File: src/rtl/or_reduce_arb.sv
// or_reduce_arb: round-robin front end for a shared D-bit OR accumulator.
// The granted requester streams N words over valid/ready. The block ORs
// them into an accumulator and presents the result tagged with the owner id.
module or_reduce_arb #(
    parameter int R = 4,
    parameter int N = 4,
    parameter int D = 16
) (
    input  logic                                i_clk,
    input  logic                                i_rst_n,
    input  logic [R-1:0]                        i_req,
    output logic [R-1:0]                        o_gnt,
    input  logic [R-1:0]                        i_valid,
    input  logic [D-1:0]                        i_data [R-1:0],
    output logic [R-1:0]                        o_ready,
    output logic [D-1:0]                        o_result,
    output logic                                o_result_valid,
    output logic [((R > 1) ? $clog2(R) : 1)-1:0] o_result_id,
    input  logic                                i_result_ready,
    output logic                                o_busy
);

    localparam int IW = (R > 1) ? $clog2(R) : 1;
    localparam int CW = (N > 1) ? $clog2(N + 1) : 1;

    localparam logic [1:0] IDLE   = 2'd0;
    localparam logic [1:0] ACCUM  = 2'd1;
    localparam logic [1:0] RESULT = 2'd2;

    localparam logic [CW-1:0] LAST_BEAT = CW'(N - 1);
    localparam logic [R-1:0]  ONE_HOT0  = R'(1);

    logic [1:0]    state;
    logic [R-1:0]  grant;
    logic [IW-1:0] grant_id;
    logic [IW-1:0] ptr;
    logic [D-1:0]  acc;
    logic [D-1:0]  result;
    logic          result_valid;
    logic [CW-1:0] count;

    logic          sel_found;
    logic [IW-1:0] sel_idx;
    logic [IW-1:0] cand;
    logic [IW-1:0] next_ptr;
    logic [D-1:0]  beat_data;

    // (base + off) mod R without relying on R being a power of two
    function automatic logic [IW-1:0] wrap_add(input logic [IW-1:0] base, input int off);
        int s;
        s = int'(base) + off;
        if (s >= R) s = s - R;
        return IW'(s);
    endfunction

    // Pick the first active request at or above ptr, wrapping to 0
    always_comb begin
        sel_found = 1'b0;
        sel_idx   = '0;
        cand      = '0;
        for (int k = 0; k < R; k++) begin
            cand = wrap_add(ptr, k);
            if (!sel_found && i_req[cand]) begin
                sel_found = 1'b1;
                sel_idx   = cand;
            end
        end
    end

    // Pointer moves past the owner when its job finishes or aborts
    always_comb begin
        next_ptr  = wrap_add(grant_id, 1);
        beat_data = i_data[grant_id];
    end

    // Main sequencer: grant, accumulate beats, hold result until consumed
    always_ff @(posedge i_clk or negedge i_rst_n) begin
        if (!i_rst_n) begin
            state        <= IDLE;
            grant        <= '0;
            grant_id     <= '0;
            ptr          <= '0;
            acc          <= '0;
            result       <= '0;
            result_valid <= 1'b0;
            count        <= '0;
        end else begin
            case (state)
                IDLE: begin
                    if (sel_found) begin
                        grant    <= ONE_HOT0 << sel_idx;
                        grant_id <= sel_idx;
                        acc      <= '0;
                        count    <= '0;
                        state    <= ACCUM;
                    end
                end
                ACCUM: begin
                    // A dropped request wins over a beat in the same cycle
                    if (!i_req[grant_id]) begin
                        grant <= '0;
                        ptr   <= next_ptr;
                        acc   <= '0;
                        count <= '0;
                        state <= IDLE;
                    end else if (i_valid[grant_id]) begin
                        if (count == LAST_BEAT) begin
                            result       <= acc | beat_data;
                            result_valid <= 1'b1;
                            count        <= '0;
                            state        <= RESULT;
                        end else begin
                            acc   <= acc | beat_data;
                            count <= count + 1'b1;
                        end
                    end
                end
                RESULT: begin
                    if (i_result_ready) begin
                        result_valid <= 1'b0;
                        grant        <= '0;
                        ptr          <= next_ptr;
                        state        <= IDLE;
                    end
                end
                default: begin
                    state <= IDLE;
                end
            endcase
        end
    end

    // Outputs come straight from registered state; no path from i_valid
    always_comb begin
        o_gnt          = grant;
        o_ready        = (state == ACCUM) ? grant : '0;
        o_result       = result;
        o_result_valid = result_valid;
        o_result_id    = grant_id;
        o_busy         = (state != IDLE);
    end

endmodule

File: config.mk
export PLATFORM = asap7
export DESIGN_NAME = or_reduce_arb
export DESIGN_NICKNAME = d
export VERILOG_FILES = /design/src/rtl/or_reduce_arb.sv
export SDC_FILE = /design/constraint.sdc
export NUM_CORES = 1
export LEC_CHECK = 0
export ABC_AREA = 0
export BUFFER_PORTS_ARGS = -buffer_cell BUFx2_ASAP7_75t_R
export CORE_ASPECT_RATIO = 1.25
export CORE_MARGIN = 0.5
export CORE_UTILIZATION = 58
export CORNER = WC
export DETAILED_ROUTE_END_ITERATION = 8
export GPL_TIMING_DRIVEN = 0
export HOLD_SLACK_MARGIN = 15.0
export PLACE_DENSITY_LB_ADDON = 0.15
export SLEW_MARGIN = 40
export SYNTH_ARGS = -nofsm -noshare
export SYNTH_HDL_FRONTEND = slang
export SYNTH_SLANG_ARGS = --single-unit
File: constraint.sdc
# times in ps, capacitances in fF
create_clock -name i_clk -period 943 [get_ports i_clk]
set_input_delay 188.6 -clock i_clk [delete_from_list [all_inputs] [get_ports i_clk]]
set_output_delay 188.6 -clock i_clk [all_outputs]
set_load 0.5 [all_outputs]
File: asap7_excerpts/config.mk
# Some lines of asap7/config.mk
# The design's config.mk overrides what is set with ?=.
export DONT_USE_CELLS          = *x1p*_ASAP7* *xp*_ASAP7*
export DONT_USE_CELLS          += SDF* ICG*
export MIN_ROUTING_LAYER       ?= M2
export MIN_CLK_ROUTING_LAYER   ?= M4
export MAX_ROUTING_LAYER       ?= M7
File: asap7_excerpts/tech.lef
# Some lines of asap7/lef/asap7_tech_1x_201209.lef
LAYER M2
  TYPE ROUTING ;
  DIRECTION HORIZONTAL ;
  WIDTH 0.018 ;
  PITCH 0.045 0.036 ;
END M2
LAYER M3
  TYPE ROUTING ;
  DIRECTION VERTICAL ;
  PITCH 0.036 ;
  WIDTH 0.018 ;
END M3
LAYER M4
  TYPE ROUTING ;
  DIRECTION HORIZONTAL ;
  PITCH 0.048 ;
  WIDTH 0.024 ;
END M4
LAYER M5
  TYPE ROUTING ;
  DIRECTION VERTICAL ;
  PITCH 0.048 ;
  WIDTH 0.024 ;
END M5
LAYER M6
  TYPE ROUTING ;
  DIRECTION HORIZONTAL ;
  PITCH 0.064 ;
  WIDTH 0.032 ;
END M6
LAYER M7
  TYPE ROUTING ;
  DIRECTION VERTICAL ;
  PITCH 0.064 ;
  WIDTH 0.032 ;
  TYPE ROUTING ;
  DIRECTION VERTICAL ;
END M7
# Some lines of asap7/lef/asap7sc7p5t_28_R_1x_220121a.lef
SITE asap7sc7p5t
  CLASS CORE ;
  SIZE 0.054 BY 0.270 ;
END asap7sc7p5t
File: asap7_excerpts/setRC.tcl
# Some lines of asap7/setRC.tcl
# kohm/um and fF/um, for estimates until the routed wires are extracted.
set_layer_rc -layer M2 -resistance 4.62311E-02 -capacitance 1.84542E-01
set_layer_rc -layer M3 -resistance 3.63251E-02 -capacitance 1.53955E-01
set_layer_rc -layer M4 -resistance 2.03083E-02 -capacitance 1.89434E-01
set_layer_rc -layer M5 -resistance 1.93005E-02 -capacitance 1.71593E-01
set_layer_rc -layer M6 -resistance 1.18619E-02 -capacitance 1.76146E-01
set_layer_rc -layer M7 -resistance 1.25311E-02 -capacitance 1.47030E-01
set_wire_rc -signal -resistance 3.23151E-02 -capacitance 1.73323E-01
set_wire_rc -clock -resistance 5.13971E-02 -capacitance 1.44549E-01
File: asap7_excerpts/cells.lib
/* Excerpt of the cell library that the flow read, with its values unchanged. It holds, for a
   selection of cell families, the type with the most total area after synthesis of the first run.
   It also covers part of the worst setup path after synthesis of the first run. Some of that path's
   arcs have their delay table, with only the index points near the path's slews and loads. Of an
   arc's conditions, only those that set its delay on the path are kept. The other tables are
   samples, cut to their first index points. Units and nominal conditions, the same in each file,
   are given once. Everything else is left out. */
/* asap7/lib/NLDM/asap7sc7p5t_AO_RVT_SS_nldm_211120.lib.gz */
library (asap7sc7p5t_AO_RVT_SS_nldm_211120) {
  delay_model : table_lookup;
  capacitive_load_unit (1,ff);
  leakage_power_unit : "1pW";
  time_unit : "1ps";
  voltage_unit : "1V";
  input_threshold_pct_fall : 50;
  input_threshold_pct_rise : 50;
  nom_temperature : 100;
  nom_voltage : 0.63;
  output_threshold_pct_fall : 50;
  output_threshold_pct_rise : 50;
  slew_lower_threshold_pct_fall : 10;
  slew_lower_threshold_pct_rise : 10;
  slew_upper_threshold_pct_fall : 90;
  slew_upper_threshold_pct_rise : 90;
  operating_conditions (PVT_0P63V_100C) {
    process : 1;
    temperature : 100;
    voltage : 0.63;
  }
  lu_table_template (delay_template_7x7_x1) {
    variable_1 : input_net_transition;
    variable_2 : total_output_net_capacitance;
  }
  cell (AO32x1_ASAP7_75t_R) {
    area : 0.11664;
    pin (Y) {
      direction : output;
      function : "(A1 * A2 * A3) + (B1 * B2)";
      max_capacitance : 46.08;
      timing () {
        related_pin : "A2";
        timing_sense : positive_unate;
        timing_type : combinational;
        when : "(A1 * A3 * B1 * !B2)";
        cell_rise (delay_template_7x7_x1) {
          index_1 ("40, 80");
          index_2 ("0.72, 1.44");
          values ( \
            "41.4981, 47.4199", \
            "49.4339, 55.4756" \
          );
        }
      }
    }
    pin (A1) {
      direction : input;
      capacitance : 0.466978;
    }
    pin (A2) {
      direction : input;
      capacitance : 0.382854;
    }
    pin (A3) {
      direction : input;
      capacitance : 0.431154;
    }
    pin (B1) {
      direction : input;
      capacitance : 0.415392;
    }
    pin (B2) {
      direction : input;
      capacitance : 0.373094;
    }
  }
}
/* asap7/lib/NLDM/asap7sc7p5t_INVBUF_RVT_SS_nldm_220122.lib.gz */
library (asap7sc7p5t_INVBUF_RVT_SS_nldm_211120) {
  lu_table_template (delay_template_7x7_x1) {
    variable_1 : input_net_transition;
    variable_2 : total_output_net_capacitance;
  }
  cell (BUFx3_ASAP7_75t_R) {
    area : 0.08748;
    pin (Y) {
      direction : output;
      function : "A";
      max_capacitance : 92.16;
      timing () {
        related_pin : "A";
        timing_sense : positive_unate;
        timing_type : combinational;
        cell_rise (delay_template_7x7_x1) {
          index_1 ("10, 20");
          index_2 ("1.44, 2.88");
          values ( \
            "23.3848, 27.1437", \
            "27.1431, 30.8771" \
          );
        }
      }
    }
    pin (A) {
      direction : input;
      capacitance : 0.587707;
    }
  }
  cell (INVx1_ASAP7_75t_R) {
    area : 0.04374;
    leakage_power () {
      value : 707.158;
    }
    pin (Y) {
      direction : output;
      function : "!A";
      max_capacitance : 46.08;
    }
    pin (A) {
      direction : input;
      capacitance : 0.578766;
    }
  }
}
/* asap7/lib/NLDM/asap7sc7p5t_OA_RVT_SS_nldm_211120.lib.gz */
library (asap7sc7p5t_OA_RVT_SS_nldm_211120) {
  cell (OA211x2_ASAP7_75t_R) {
    area : 0.11664;
    leakage_power () {
      value : 2244.72;
    }
    pin (Y) {
      direction : output;
      function : "(A1 * B * C) + (A2 * B * C)";
      max_capacitance : 92.16;
    }
    pin (A1) {
      direction : input;
      capacitance : 0.452518;
    }
    pin (A2) {
      direction : input;
      capacitance : 0.481403;
    }
    pin (B) {
      direction : input;
      capacitance : 0.364942;
    }
    pin (C) {
      direction : input;
      capacitance : 0.375156;
    }
  }
}
/* asap7/lib/NLDM/asap7sc7p5t_SEQ_RVT_SS_nldm_220123.lib */
library (asap7sc7p5t_SEQ_RVT_SS_nldm_220123) {
  power_lut_template (passive_power_template_7x1) {
    variable_1 : input_transition_time;
  }
  cell (DFFASRHQNx1_ASAP7_75t_R) {
    area : 0.37908;
    leakage_power () {
      value : 4004.39;
    }
    pin (QN) {
      direction : output;
      function : "IQN";
      max_capacitance : 46.08;
    }
    pin (CLK) {
      direction : input;
      capacitance : 0.433982;
      internal_power () {
        when : "(!D * !RESETN * !SETN * !QN)";
        rise_power (passive_power_template_7x1) {
          index_1 ("5, 10, 20");
          values ( \
            "0.212268, 0.210696, 0.208206" \
          );
        }
      }
    }
    pin (D) {
      direction : input;
      capacitance : 0.527811;
    }
    pin (RESETN) {
      direction : input;
      capacitance : 0.704025;
    }
    pin (SETN) {
      direction : input;
      capacitance : 1.02641;
    }
    ff (IQN,IQNN) {
      clear : "!SETN";
      clocked_on : "CLK";
      next_state : "!D";
      preset : "!RESETN";
    }
  }
}
/* asap7/lib/NLDM/asap7sc7p5t_SIMPLE_RVT_SS_nldm_211120.lib.gz */
library (asap7sc7p5t_SIMPLE_RVT_SS_nldm_211120) {
  lu_table_template (delay_template_7x7_x1) {
    variable_1 : input_net_transition;
    variable_2 : total_output_net_capacitance;
  }
  cell (AND2x2_ASAP7_75t_R) {
    area : 0.08748;
    pin (Y) {
      direction : output;
      function : "(A * B)";
      max_capacitance : 92.16;
      timing () {
        related_pin : "B";
        timing_sense : positive_unate;
        timing_type : combinational;
        cell_rise (delay_template_7x7_x1) {
          index_1 ("5, 10");
          index_2 ("1.44, 2.88");
          values ( \
            "27.9971, 33.6814", \
            "29.6422, 35.3243" \
          );
        }
      }
    }
    pin (A) {
      direction : input;
      capacitance : 0.447496;
    }
    pin (B) {
      direction : input;
      capacitance : 0.490388;
    }
  }
  cell (NAND2x1_ASAP7_75t_R) {
    area : 0.08748;
    leakage_power () {
      value : 1019.9;
    }
    pin (Y) {
      direction : output;
      function : "(!A) + (!B)";
      max_capacitance : 46.08;
    }
    pin (A) {
      direction : input;
      capacitance : 0.924899;
    }
    pin (B) {
      direction : input;
      capacitance : 0.924444;
    }
  }
  cell (OR3x2_ASAP7_75t_R) {
    area : 0.10206;
    pin (Y) {
      direction : output;
      function : "(A) + (B) + (C)";
      max_capacitance : 92.16;
      timing () {
        related_pin : "C";
        timing_sense : positive_unate;
        timing_type : combinational;
        cell_fall (delay_template_7x7_x1) {
          index_1 ("40, 80, 160");
          index_2 ("1.44, 2.88, 5.76");
          values ( \
            "61.0422, 67.4627, 77.6124", \
            "67.6823, 74.1818, 84.3856", \
            "77.2637, 84.1184, 94.793" \
          );
        }
      }
    }
    pin (A) {
      direction : input;
      capacitance : 0.54974;
    }
    pin (B) {
      direction : input;
      capacitance : 0.50876;
    }
    pin (C) {
      direction : input;
      capacitance : 0.538296;
    }
  }
}
After elaboration in Yosys (flattened, before gate mapping)
Cells that the tools add are included.

Bits of input ports: 75. Logic and storage cells: 117. Bits in registers: 46.

Reduce and logical (&&, ||, !) cells: 19. Bitwise operators: 1. Shift operators: 1. Mux-type cells: 56. $lt $le $gt $ge: 10. $add $sub $neg: 10. Equal/unequal tests: 12.

Operator list (count): 16-bit 2-to-1 mux (5); 16-bit binary-select mux with 2-bit select (1); 2-bit 2-to-1 mux (16); 16-bit case mux with 2 select lines (1); 4-bit 2-to-1 mux (4); 16-bit bitwise OR (1); 4-bit AND reduction (4); 2-bit by 3-bit less-than comparator with 1-bit output, second input constant (5); 1-bit 2-to-1 mux (14); 1-bit binary-select mux with 2-bit select (6); 3-bit greater-or-equal comparator, second input constant (4); 3-bit 2-to-1 mux (4); 2-bit != test, second input constant (6); 4-bit case mux with 3 select lines (1); 2-bit by 1-bit subtractor with 2-bit output, second input constant (5); 3-bit != test, second input constant (3); 2-bit by 1-bit adder with 3-bit output, second input constant (2); 2-bit by 2-bit adder with 3-bit output, second input constant (2); 2-bit case mux with 3 select lines (1); 3-bit case mux with 2 select lines (1); 3-bit AND reduction (2); 2-bit nonzero test (3); 5-bit AND reduction (1); 2-bit case mux with 2 select lines (1); other kinds (12) (16).

Depth between registers and ports, before layout
Gate-level depths: netlist of the first run.

Depth in word-level cells: 17. Mapped depth: 8. Gate-level depth less buffers: 5.

Least setup slack after synthesis of the first run
No wires, ideal clock.

Path type: input to register. Start: input i_req[2]. End: register acc[14]. Cell stages on the path: 7. Data arrival time: 447.5 ps. Required time: 910.0 ps. Setup time: 33.0 ps. Slack: 462.5 ps. Path through: AND2x2 AOI211x1 OR3x2 BUFx6f AOI211x1 AO32x1 BUFx3.

Word-level cells in the longest chain between the ends: 14.

RTL lines: start, declared (RTL line 11) `input logic [R-1:0] i_req,`; 1-bit binary-select mux with 2-bit select (RTL line 63) `if (!sel_found && i_req[cand]) begin`; 1-bit 2-to-1 mux (not written as such) (RTL line 63); 1-bit 2-to-1 mux (RTL line 63); 1-bit zero test (RTL line 63); 1-bit logical AND (RTL line 63); 1-bit 2-to-1 mux (RTL line 63); 1-bit zero test (RTL line 63); 1-bit logical AND (RTL line 63); 1-bit 2-to-1 mux (RTL line 63); 1-bit zero test (RTL line 63); 1-bit logical AND (RTL line 63); 1-bit 2-to-1 mux (RTL line 63); 2-bit != test (no line); 4-bit AND reduction (no line); end signal, assigned (RTL line 113) `acc <= acc | beat_data;`; end, declared (RTL line 37) `logic [D-1:0] acc;`.

Parallel ways exist; a longest one is shown, timed or not. The select of a mux whose other input is x is not followed. A chain may end at the register's enable or synchronous reset.

Final worst setup path of the first run
Start: register grant_id[1] (netlist: o_result_id[1]). End: output o_result_id[1] (netlist bit).

RTL lines: start, declared (RTL line 35) `logic [IW-1:0] grant_id;`; start signal, assigned (RTL line 92) `grant_id <= sel_idx;`; end, declared (RTL line 18) `output logic [((R > 1) ? $clog2(R) : 1)-1:0] o_result_id,`.

No word-level cell between the ends.

Cells and area after synthesis of the first run, for the excerpt's cell types
Cells by type: DFFASRHQNx1 (count 46, area of all instances 17.438 µm²); OA211x2 (count 33, area of all instances 3.849 µm²); NAND2x1 (count 42, area of all instances 3.674 µm²); INVx1 (count 80, area of all instances 3.499 µm²); BUFx3 (count 10, area of all instances 0.875 µm²); AND2x2 (count 4, area of all instances 0.350 µm²); AO32x1 (count 3, area of all instances 0.350 µm²); OR3x2 (count 1, area of all instances 0.102 µm²); other types (28) (count 165, area of all instances 18.473 µm²); total (count 384, area of all instances 48.610 µm²).

Worst setup path after synthesis of the first run, arc by arc
No wires, ideal clock.

Path type: input to register. Input arrival: 188.6 ps.

Arcs: AND2x2 (timing arc B->Y, edge in and out rise->rise, input slew 0.0 ps, fanout 2, load capacitance 1.34 fF, arc delay 25.9 ps, arrival at the output 214.5 ps); AOI211x1 (timing arc B->Y, edge in and out rise->fall, input slew 17.9 ps, fanout 4, load capacitance 3.11 fF, arc delay 27.6 ps, arrival at the output 242.1 ps); OR3x2 (timing arc C->Y, edge in and out fall->fall, input slew 73.8 ps, fanout 2, load capacitance 2.93 fF, arc delay 73.3 ps, arrival at the output 315.4 ps); BUFx6f (timing arc A->Y, edge in and out fall->fall, input slew 32.0 ps, fanout 10, load capacitance 7.46 fF, arc delay 38.0 ps, arrival at the output 353.4 ps); AOI211x1 (timing arc C->Y, edge in and out fall->rise, input slew 20.1 ps, fanout 3, load capacitance 1.31 fF, arc delay 27.9 ps, arrival at the output 381.3 ps); AO32x1 (timing arc A2->Y, edge in and out rise->rise, input slew 45.2 ps, fanout 1, load capacitance 0.59 fF, arc delay 41.4 ps, arrival at the output 422.8 ps); BUFx3 (timing arc A->Y, edge in and out rise->rise, input slew 19.9 ps, fanout 1, load capacitance 0.53 fF, arc delay 24.7 ps, arrival at the output 447.5 ps).

Data arrival time: 447.5 ps. Required time: 910.0 ps. Slack: 462.5 ps.

==> metrics.log, run 1 <==
INFO  metric status = finished, final reports clean
INFO  metric avgRoutedWirePerCell = between 1.5 and 2 µm
INFO  metric clkLatencyLatePin = around 86 ps
INFO  metric synthCells = 384
INFO  metric end_kind = output pin
INFO  metric fp.dieArea = 103 µm²
INFO  metric port_buffers = 102
INFO  metric critical_path.startpoint_type = flip-flop
INFO  metric yosys.area.top_type = DFFASRHQNx1_ASAP7_75t_R
INFO  metric worst_skew = 10.3 ps
INFO  metric area_growth = 25.1%
INFO  metric crit_required = approximately 750 ps
INFO  metric start_util = 60.1%
INFO  metric post_cts_resized = 0
INFO  metric crit_path_max_fanout = 10
INFO  metric first_pass_iteration_count_of_the_detailed_router = 4
INFO  metric max_clock_freq = between 1500 and 2000 MHz
INFO  metric p_per_area = 5310 mW/mm²
INFO  metric worstMarginPinSlew = 170 ps
INFO  metric num-fill-cells = 488
INFO  metric p_leak = around 580 nW
INFO  metric number_of_drc_markers_after_the_initial_detailed_route_iteration = roughly 150
INFO  metric critical_path_cell_list = INVx2 -> BUFx2 -> BUFx2
INFO  metric layoutNonFillerInstCount = 613
INFO  metric timing.max_cap.violations = 0
INFO  metric grt_setup_unrepaired = false
INFO  metric grt_pass1_wl = 1.71 mm
INFO  metric layout.cells.most_common_list = BUFx2_ASAP7_75t_R, INVx1_ASAP7_75t_R, DFFASRHQNx1_ASAP7_75t_R, TIEHIx1_ASAP7_75t_R, NAND2x1_ASAP7_75t_R
INFO  metric hold_ws = 81.8 ps
INFO  metric finish.net_count = 613
INFO  metric antenna_left = 0
INFO  metric finalWeightedCongestion = roughly 0.58
INFO  metric final_common_cell = BUFx2_ASAP7_75t_R
INFO  metric critical-path-max-stage-delay = 132 ps
INFO  metric cts_tree = done
INFO  metric cts-buffers-inserted = 5
INFO  metric largest_net_degree_at_the_start_of_global_routing = 47
INFO  metric design.core.area = slightly above 80 µm²
INFO  metric grt.total_usage = 12.9%
INFO  metric total_number_of_placement_rows = 37
INFO  metric placed_cells = around 600
INFO  metric maxSlewHeadroom = 47.0%
INFO  metric min-delay-path-class = reg2reg
INFO  metric timing.setup.critical_path_class = reg2out
INFO  metric cts_post_setup_buffers_inserted = 0
INFO  metric worst_path_dominant_cell_family = buffers and inverters
INFO  metric antenna_cells_inserted = 0
INFO  metric post-route-util = around three quarters
INFO  metric vias_per_cell = 6.78
INFO  metric maxSlewViolCount = 0
INFO  metric setup-tns-final = 0 ps
INFO  metric ctsHtreeMaxLevel = 2
INFO  metric drc = 0
INFO  metric gr-total-overflow = 0
INFO  metric hold_buffers = 0
INFO  metric critPathSlowestCell = DFFASRHQNx1_ASAP7_75t_R
INFO  metric die_span_in_x = 9.19 µm
INFO  metric number_of_global_route_vias_before_repair = slightly below 4000
INFO  metric synth_area_per_cell = 0.127 µm²
INFO  metric final_period_minus_worst_setup_slack = 553 ps
INFO  metric place_hpwl = 884 µm
INFO  metric setup_viol = 0
INFO  metric ys_types = 36
INFO  metric flip_flop_and_latch_count_after_synthesis = 46
INFO  metric yosys_warnings = 1
INFO  metric detail_route.wirelength = 1.09 mm
INFO  metric crit_path_frequent_cell = BUFx2_ASAP7_75t_R
INFO  metric clk_path_buf_depth = 2
INFO  metric tritoncts_num_sinks = 46
INFO  metric die_height = roughly 11 µm
INFO  metric synth.yosys.seq_area_share = 35.9%
INFO  metric synthDominantCellAreaShare = a little over a third
INFO  metric mappedNetlistArea = between 40 and 50 µm²
INFO  metric clockRootBuffer = BUFx2_ASAP7_75t_R
INFO  metric design.portCount = 103
INFO  metric report.final.hold_viol_count = 0
INFO  metric netlist_top_cells_area = DFFASRHQNx1_ASAP7_75t_R, OA211x2_ASAP7_75t_R, NAND2x1_ASAP7_75t_R
INFO  metric layout_cell_share_with_drive_strength_beyond_1 = between 40% and 50%
INFO  metric path_clk_slew = ~70 ps
INFO  metric post-route-period-util = 58.6%
INFO  metric arrival_time_of_the_worst_setup_path = 364 ps
INFO  metric crit_buf_inv = 3
INFO  metric vdd.ir_drop.worst = approximately 1.5 mV
INFO  metric number_of_vias_in_the_routed_layout = roughly 4200
[per-layer routing]
metal  GRT usage (%)  up-vias  wire (µm)
M7                 0        -          0
M6                 0        0          0
M5              3.34        0         50
M4              2.18       72         81
M3              31.2      313        619
M2              25.1     2215        339
M1                 -     1558          -
[synthesized netlist by cell type, drive strengths merged]
master,count
TIEHI,1
AOI211,4
AOI21,5
XOR2,1
OA222,1
OAI22,2
OA211,33
OR3,18
OR2,2
BUF,28
INV,83
NOR3,1
OA22,2
AO211,1
AND3,12
AOI22,1
DFFASRHQN,46
OA21,36
AO32,3
NOR2,6
AO221,14
AO31,4
AND2,5
OR4,1
AO22,2
OAI21,16
AO21,14
NAND2,42
[kinds of logic (layout without fill, tap and decap cells)]
group / Yosys count / in the layout / synth area share, %
buffers and inverters: 111 / 221 / 13.4
AO/OA/AOI/OAI: 138 / 138 / 34.2
flip-flops: 46 / 46 / 35.9
XOR/XNOR: 1 / 1 / 0.330
other: 1 / 46 / 0.0900
AND/OR/NAND/NOR: 87 / 87 / 16.1
[registers in the layout, indices dropped and copies added (netlist names)]
register        count
state               2
o_result           16
count               3
o_result_valid      1
ptr                 2
o_gnt               4
o_result_id         2
acc                16
[worst register-to-register path, delay by kind of cell, from the launching register on]
family / cells / stage delay (ps)
compound gates: 3 / 158
buf+inv: 2 / 98
flops: 1 / 126
simple gates: 1 / 71
[power breakdown]
part	switching (mW)	internal (mW)	leakage (nW)
clock network	0.0153	0.00594	8.13
logic	0.107	0.112	473
registers	0.0116	0.0707	101
[through the flow]
step / instance area (µm²) / total power [mW] / setup slack, ps
2_1_floorplan: 50.6 / 0.259 / 462
4_1_cts: 60.8 / 0.321 / 393
6_report: 60.8 / 0.323 / 390
5_1_grt: 60.8 / 0.334 / 378
3_3_place_gp: 60.2 / 0.297 / 403
3_5_place_dp: 60.2 / 0.301 / 401
[path summary, 6_finish.rpt]
| path | start | endpoint | slack, ps | cells past startpoint |
|---|---|---|---|---|
| min | o_result[13] | o_result[13] | 82 | 1 |
| min reg2reg | o_result[13] | o_result[13] | 82 | 1 |
| max in group asynchronous | i_rst_n | acc[0] | 767 | 1 |
| min in group asynchronous | i_rst_n | o_result_valid | 122 | 1 |
| max | o_result_id[1] | o_result_id[1] | 390 | 3 |
| max reg2reg | o_result_id[1] | acc[2] | 466 | 6 |
[layout make-up]
class / instances / area, µm² / share of cell area, %
inverter: 83 / 3.81 / 6.26
sequential: 46 / 17.4 / 28.7
clock inverter: 2 / 0.160 / 0.264
tap: 74 / 2.16 / 3.55
tie: 46 / 2.01 / 3.31
timing repair buffer: 102 / 7.46 / 12.3
multi-input combinational: 226 / 24.6 / 40.5
buffer: 28 / 2.71 / 4.46
clock buffer: 6 / 0.437 / 0.719
Note: power is estimated with default switching activity, not from simulation.
==> inputs of run 2 (changes only) <==
--- a/config.mk
+++ b/config.mk
@@ -9,7 +9,7 @@
 export BUFFER_PORTS_ARGS = -buffer_cell BUFx2_ASAP7_75t_R
 export CORE_ASPECT_RATIO = 1.25
 export CORE_MARGIN = 0.5
-export CORE_UTILIZATION = 58
+export CORE_UTILIZATION = 54
 export CORNER = WC
 export DETAILED_ROUTE_END_ITERATION = 8
 export GPL_TIMING_DRIVEN = 0
==> constraint.sdc (replaced) <==
# times in ps, capacitances in fF
create_clock -name i_clk -period 580 [get_ports i_clk]
set_input_delay 116 -clock i_clk [delete_from_list [all_inputs] [get_ports i_clk]]
set_output_delay 116 -clock i_clk [all_outputs]
set_load 0.5 [all_outputs]
==> metrics.log, run 2 (synthesis gave the netlist of run 1 again) <==
INFO  metric status = finished, final reports clean
INFO  metric detail_route.wirelength = approximately 1.1 mm
INFO  metric critPathSlowestCell = DFFASRHQNx1_ASAP7_75t_R
INFO  metric maxSlewViolCount = 0
INFO  metric crit_required = 464 ps
INFO  metric vdd.ir_drop.worst = 2.80 mV
INFO  metric clockRootBuffer = BUFx2_ASAP7_75t_R
INFO  metric antenna_cells_inserted = 0
INFO  metric total_number_of_placement_rows = 39
INFO  metric end_kind = output pin
INFO  metric timing.setup.critical_path_class = reg2out
INFO  metric layoutNonFillerInstCount = slightly above 600
INFO  metric grt_pass1_wl = 1.72 mm
INFO  metric layout.cells.most_common_list = BUFx2_ASAP7_75t_R, INVx1_ASAP7_75t_R, DFFASRHQNx1_ASAP7_75t_R, TIEHIx1_ASAP7_75t_R, NAND2x1_ASAP7_75t_R
INFO  metric cts-buffers-inserted = 5
INFO  metric worstMarginPinSlew = between 150 and 200 ps
INFO  metric number_of_vias_in_the_routed_layout = 4056
INFO  metric area_taken_by_flip_flops_and_latches = 17.4 µm²
INFO  metric critical_path_cell_list = INVx2 -> BUFx2 -> BUFx2
INFO  metric port_buffers = 102
INFO  metric fp.dieArea = 110 µm²
INFO  metric min_delay_path_depth = 2
INFO  metric post-route-period-util = 82.7%
INFO  metric number_of_global_route_vias_before_repair = 3965
INFO  metric design.portCount = between 100 and 150
INFO  metric die_height = between 10 and 15 µm
INFO  metric grt_setup_unrepaired = false
INFO  metric drc = 0
INFO  metric largest_net_degree_at_the_start_of_global_routing = 47
INFO  metric critical-path-max-stage-delay = approximately 130 ps
INFO  metric hold_buffers = 0
INFO  metric clk_path_buf_depth = 2
INFO  metric timing.max_cap.violations = 0
INFO  metric cts_post_setup_buffers_inserted = 0
INFO  metric multiInputGateArea = 24.6 µm²
INFO  metric design.core.area = 88.7 µm²
INFO  metric placed_cells = 609
INFO  metric critical_path.startpoint_type = flip-flop
INFO  metric p_leak = 586 nW
INFO  metric ctsHtreeMaxLevel = 2
INFO  metric crit_path_frequent_cell = BUFx2_ASAP7_75t_R
INFO  metric clkLatencyLatePin = around 89 ps
INFO  metric die_span_in_x = between 9 and 10 µm
INFO  metric setup_viol = 0
INFO  metric tritoncts_num_sinks = 46
INFO  metric crit_path_max_fanout = 10
INFO  metric finish.net_count = a little over 600
INFO  metric first_pass_iteration_count_of_the_detailed_router = 6
INFO  metric antenna_left = 0
INFO  metric post_cts_resized = 0
INFO  metric number_of_drc_markers_after_the_initial_detailed_route_iteration = 112
INFO  metric gr-total-overflow = 0
INFO  metric vias_per_cell = roughly 6.6
INFO  metric cts_tree = done
INFO  metric min-delay-path-class = in2reg
INFO  metric maxSlewHeadroom = 46.7%
INFO  metric p_per_area = 8670 mW/mm²
INFO  metric report.final.hold_viol_count = 0
INFO  metric worst_skew = around 11 ps
INFO  metric final_period_minus_worst_setup_slack = 480 ps
INFO  metric final_common_cell = BUFx2_ASAP7_75t_R
INFO  metric finalWeightedCongestion = between 0.5 and 0.6
INFO  metric avgRoutedWirePerCell = around 1.8 µm
INFO  metric grt.total_usage = between 10% and 20%
INFO  metric setup-tns-final = 0 ps
INFO  metric place_hpwl = 865 µm
INFO  metric path_clk_slew = 67 ps
INFO  metric start_util = 54.8%
INFO  metric num-fill-cells = 537
INFO  metric area_growth = 25.6%
INFO  metric max_clock_freq = 2080 MHz
INFO  metric arrival_time_of_the_worst_setup_path = 364 ps
INFO  metric worst-r2r-cell-count = 7
INFO  metric layout_cell_share_with_drive_strength_beyond_1 = 42.3%
[run 2: cell count changes in the layout (fill, tap and decap cells not counted)]
cell	before	now
INVx6_ASAP7_75t_R	0	1
BUFx10_ASAP7_75t_R	0	1
INVx4_ASAP7_75t_R	1	0
BUFx2_ASAP7_75t_R	121	120
[run 2: final timing paths]
check / to / slack [ps] / startpoint
worst max-delay path: o_result_id[1] / 100 / o_result_id[1]
worst min-delay path: state[1] / 34 / i_result_ready
worst max register to register: acc[14] / 103 / o_result_id[1]
worst min register to register: o_result[13] / 80 / o_result[13]
max in group asynchronous: acc[10] / 479 / i_rst_n
min in group asynchronous: o_result[4] / 48 / i_rst_n
[run 2: through the flow]
stage / utilization (%) / cell area, µm² / power (mW) / hold slack [ps] / worst slack, ps
global route: 68.9 / 61.1 / 0.550 / 28.0 / 82.3
finish: 68.9 / 61.1 / 0.529 / 34.0 / 100
floorplan: - / 50.6 / 0.421 / 79.6 / 146
global placement: 68.0 / 60.3 / 0.485 / 83.5 / 111
CTS: 68.9 / 61.1 / 0.528 / 32.5 / 101
detailed placement: 68.0 / 60.3 / 0.489 / 83.4 / 107
[run 2: critical path, delay by kind of cell, from the launching register on]
family	cells	cell delay, ps
buf+inv	3	143
flops	1	132
[run 2: report_power, final]
group / total (mW) / internal [mW] / leakage (nW) / switching, mW
clock: 0.0401 / 0.0144 / 12.1 / 0.0256
combinational: 0.356 / 0.183 / 473 / 0.173
sequential: 0.133 / 0.115 / 101 / 0.0184
total: 0.529 / 0.312 / 586 / 0.217
[run 2: final cells by class]
class,count,share of cell area [%]
clock buffers,6,0.931
tie cells,46,3.29
multi-input cells,226,40.3
inverters,83,6.23
repair buffers,102,12.2
plain buffers,28,4.44
clock inverters,2,0.310
well taps,78,3.72
flip-flops and latches,46,28.6
[run 2: per-layer routing]
| metal | vias to the layer above | wire [µm] | track usage (%) |
|---|---|---|---|
| M4 | 68 | 83 | 2.15 |
| M5 | 0 | 37 | 2.38 |
| M6 | 0 | 0 | 0 |
| M7 | - | 0 | 0 |
| M1 | 1558 | - | - |
| M3 | 267 | 605 | 28.7 |
| M2 | 2163 | 353 | 25.4 |
==> inputs of run 3 (changes only) <==
--- a/config.mk
+++ b/config.mk
@@ -9,7 +9,7 @@
 export BUFFER_PORTS_ARGS = -buffer_cell BUFx2_ASAP7_75t_R
 export CORE_ASPECT_RATIO = 1.25
 export CORE_MARGIN = 0.5
-export CORE_UTILIZATION = 54
+export CORE_UTILIZATION = 49
 export CORNER = WC
 export DETAILED_ROUTE_END_ITERATION = 8
 export GPL_TIMING_DRIVEN = 0
==> constraint.sdc (replaced) <==
# times in ps, capacitances in fF
create_clock -name i_clk -period 420 [get_ports i_clk]
set_input_delay 84 -clock i_clk [delete_from_list [all_inputs] [get_ports i_clk]]
set_output_delay 84 -clock i_clk [all_outputs]
set_load 0.5 [all_outputs]
==> metrics.log, run 3 (synthesis gave the netlist of run 1 again) <==
INFO  metric p_per_area = 12200 mW/mm²
INFO  metric clockRootBuffer = BUFx4_ASAP7_75t_R
INFO  metric grt_setup_unrepaired = true
INFO  metric vias_per_cell = 6.45
INFO  metric port_buffers = roughly 100
INFO  metric final_common_cell = BUFx2_ASAP7_75t_R
INFO  metric grt_pass1_wl = between 1.5 and 2 mm
INFO  metric maxSlewViolCount = 0
INFO  metric worstSetupStartpoint = o_result_id[0]
INFO  metric ctsHtreeMaxLevel = 2
INFO  metric antenna_left = 0
INFO  metric non_filler_cell_area_final = 64.0 µm²
INFO  metric wl_m4 = around 100 µm
INFO  metric crit_required = 480 ps
INFO  metric status = finished with violations
INFO  metric critical_path.startpoint_type = flip-flop
INFO  metric total_number_of_placement_rows = 41
INFO  metric min-delay-path-class = in2async
INFO  metric number_of_drc_markers_after_the_initial_detailed_route_iteration = ~140
INFO  metric m3_wirelength = 626 µm
INFO  metric gr-total-overflow = 0
INFO  metric die_height = 12.1 µm
INFO  metric design.core.area = 98.0 µm²
INFO  metric setup_ws = -25.9 ps
INFO  metric worst_skew = 6.13 ps
INFO  metric finish.net_count = 633
INFO  metric layoutNonFillerInstCount = 641
INFO  metric layout_cell_share_with_drive_strength_beyond_1 = 44.9%
INFO  metric tritoncts_num_sinks = 46
INFO  metric clkLatencyLatePin = 85 ps
INFO  metric timing.setup.critical_path_class = reg2reg
INFO  metric layout.cells.most_common_list = BUFx2_ASAP7_75t_R, INVx1_ASAP7_75t_R, DFFASRHQNx1_ASAP7_75t_R, TIEHIx1_ASAP7_75t_R, NAND2x1_ASAP7_75t_R
INFO  metric design.portCount = approximately 100
INFO  metric number_of_vias_in_the_routed_layout = slightly above 4000
INFO  metric violated_checks = negative setup slack
INFO  metric setup_viol = 41
INFO  metric place_hpwl = 877 µm
INFO  metric avgRoutedWirePerCell = about 1.8 µm
INFO  metric first_pass_iteration_count_of_the_detailed_router = 4
INFO  metric regToRegStartpoint = o_result_id[0]
INFO  metric placed_instance_area = ~60 µm²
INFO  metric die_span_in_x = between 9 and 10 µm
INFO  metric timing.max_cap.violations = 0
INFO  metric post-route-period-util = 106%
INFO  metric cts-buffers-inserted = 5
INFO  metric maxSlewHeadroom = 45.3%
INFO  metric crit_path_max_fanout = 5
INFO  metric grt.total_usage = 11.6%
INFO  metric start_util = between 40% and 50%
INFO  metric path_clk_slew = 43 ps
INFO  metric fp.dieArea = 120 µm²
INFO  metric worstMarginPinSlew = 175 ps
INFO  metric placed_cells = 613
INFO  metric final_period_minus_worst_setup_slack = 446 ps
INFO  metric detail_route.wirelength = 1.16 mm
INFO  metric vdd.ir_drop.worst = 4.20 mV
INFO  metric area_growth = 31.7%
INFO  metric total_power = 0.779 mW
INFO  metric clk_path_buf_depth = 2
INFO  metric antenna_cells_inserted = 0
INFO  metric drc = 0
INFO  metric arrival_time_of_the_worst_setup_path = 506 ps
INFO  metric report.final.hold_viol_count = 0
INFO  metric largest_net_degree_at_the_start_of_global_routing = 47
INFO  metric end_kind = flip-flop
INFO  metric finalWeightedCongestion = 0.597
INFO  metric routedLengthm2 = between 300 and 400 µm
INFO  metric number_of_global_route_vias_before_repair = roughly 3900
INFO  metric max_clock_freq = approximately 2200 MHz
INFO  metric cts_tree = done
INFO  metric p_leak = between 600 and 700 nW
-- run 3: cell count changes in the layout (fill, tap and decap cells not counted), moves of 2 or more --
cell and change:
INVx2_ASAP7_75t_R -2, BUFx6f_ASAP7_75t_R +11, BUFx3_ASAP7_75t_R +6, BUFx4_ASAP7_75t_R +5, INVx3_ASAP7_75t_R +2, BUFx2_ASAP7_75t_R -6
BUFx4f_ASAP7_75t_R +4
-- run 3: repair_timing --
| action | in CTS | in global routing |
|---|---|---|
| hold endpoints to repair | 1 | 0 |
| hold buffers | 1 | 0 |
| resized for setup | 29 | 11 |
| cloned | 3 | 0 |
| setup buffers | 16 | 2 |
| endpoints found under the setup margin | 38 | 46 |
| pin swaps | 9 | 7 |
-- run 3: through the flow --
step / util (%) / hold slack (ps) / worst slack (ps) / setup TNS, ps
2_1_floorplan: - / 55.8 / -14.3 / -145
3_3_place_gp: 61.6 / 83.2 / -43.8 / -1094
3_5_place_dp: 61.6 / 82.4 / -45.6 / -1188
4_1_cts: 64.8 / 26.9 / -27.7 / -570
5_1_grt: 65.3 / 24.8 / -35.2 / -890
6_report: 65.3 / 23.3 / -25.9 / -623
-- run 3: final timing paths --
check / cells after the start / slack [ps] / endpoint
min in group i_clk: 3 / 33 / state[1]
worst min-delay path: 1 / 23 / o_result[7]
worst max-delay path: 8 / -26 / count[0]
max in group asynchronous: 1 / 344 / state[1]
worst max register to register: 8 / -26 / count[0]
worst min register to register: 1 / 82 / o_result[13]
-- run 3: power breakdown --
part           internal, mW  total [mW]  switching (mW)  leakage (nW)
combinational         0.289       0.541           0.251           545
sequential            0.159       0.183          0.0243           101
clock                0.0205      0.0551          0.0347          11.7
-- run 3: cell type report --
type,instances,area (µm²)
Tie cell,46,2.01
Sequential cell,46,17.4
Buffer,26,3.21
Timing Repair Buffer,124,9.65
Inverter,83,3.83
Fill cell,565,34.0
Clock buffer,6,0.583
Clock inverter,2,0.160
Multi-Input combinational cell,226,24.8
Tap cell,82,2.39
-- run 3: worst max-delay path: stages (launching register included) --
cell	delay (ps)
DFFASRHQNx1_ASAP7_75t_R	107
BUFx12_ASAP7_75t_R	55
INVx11_ASAP7_75t_R	12
AOI211x1_ASAP7_75t_R	40
OR3x2_ASAP7_75t_R	75
BUFx6f_ASAP7_75t_R	36
AOI211x1_ASAP7_75t_R	31
BUFx3_ASAP7_75t_R	36
OA21x2_ASAP7_75t_R	29
-- run 3: layer usage --
metal	track usage [%]	share of wire (%)	vias to the layer above
M4	2.77	8.5	61
M5	2.96	2.9	0
M6	0	0	0
M3	25.6	54	251
M2	25.4	34	2227
M7	0	0	-
M1	-	-	1598
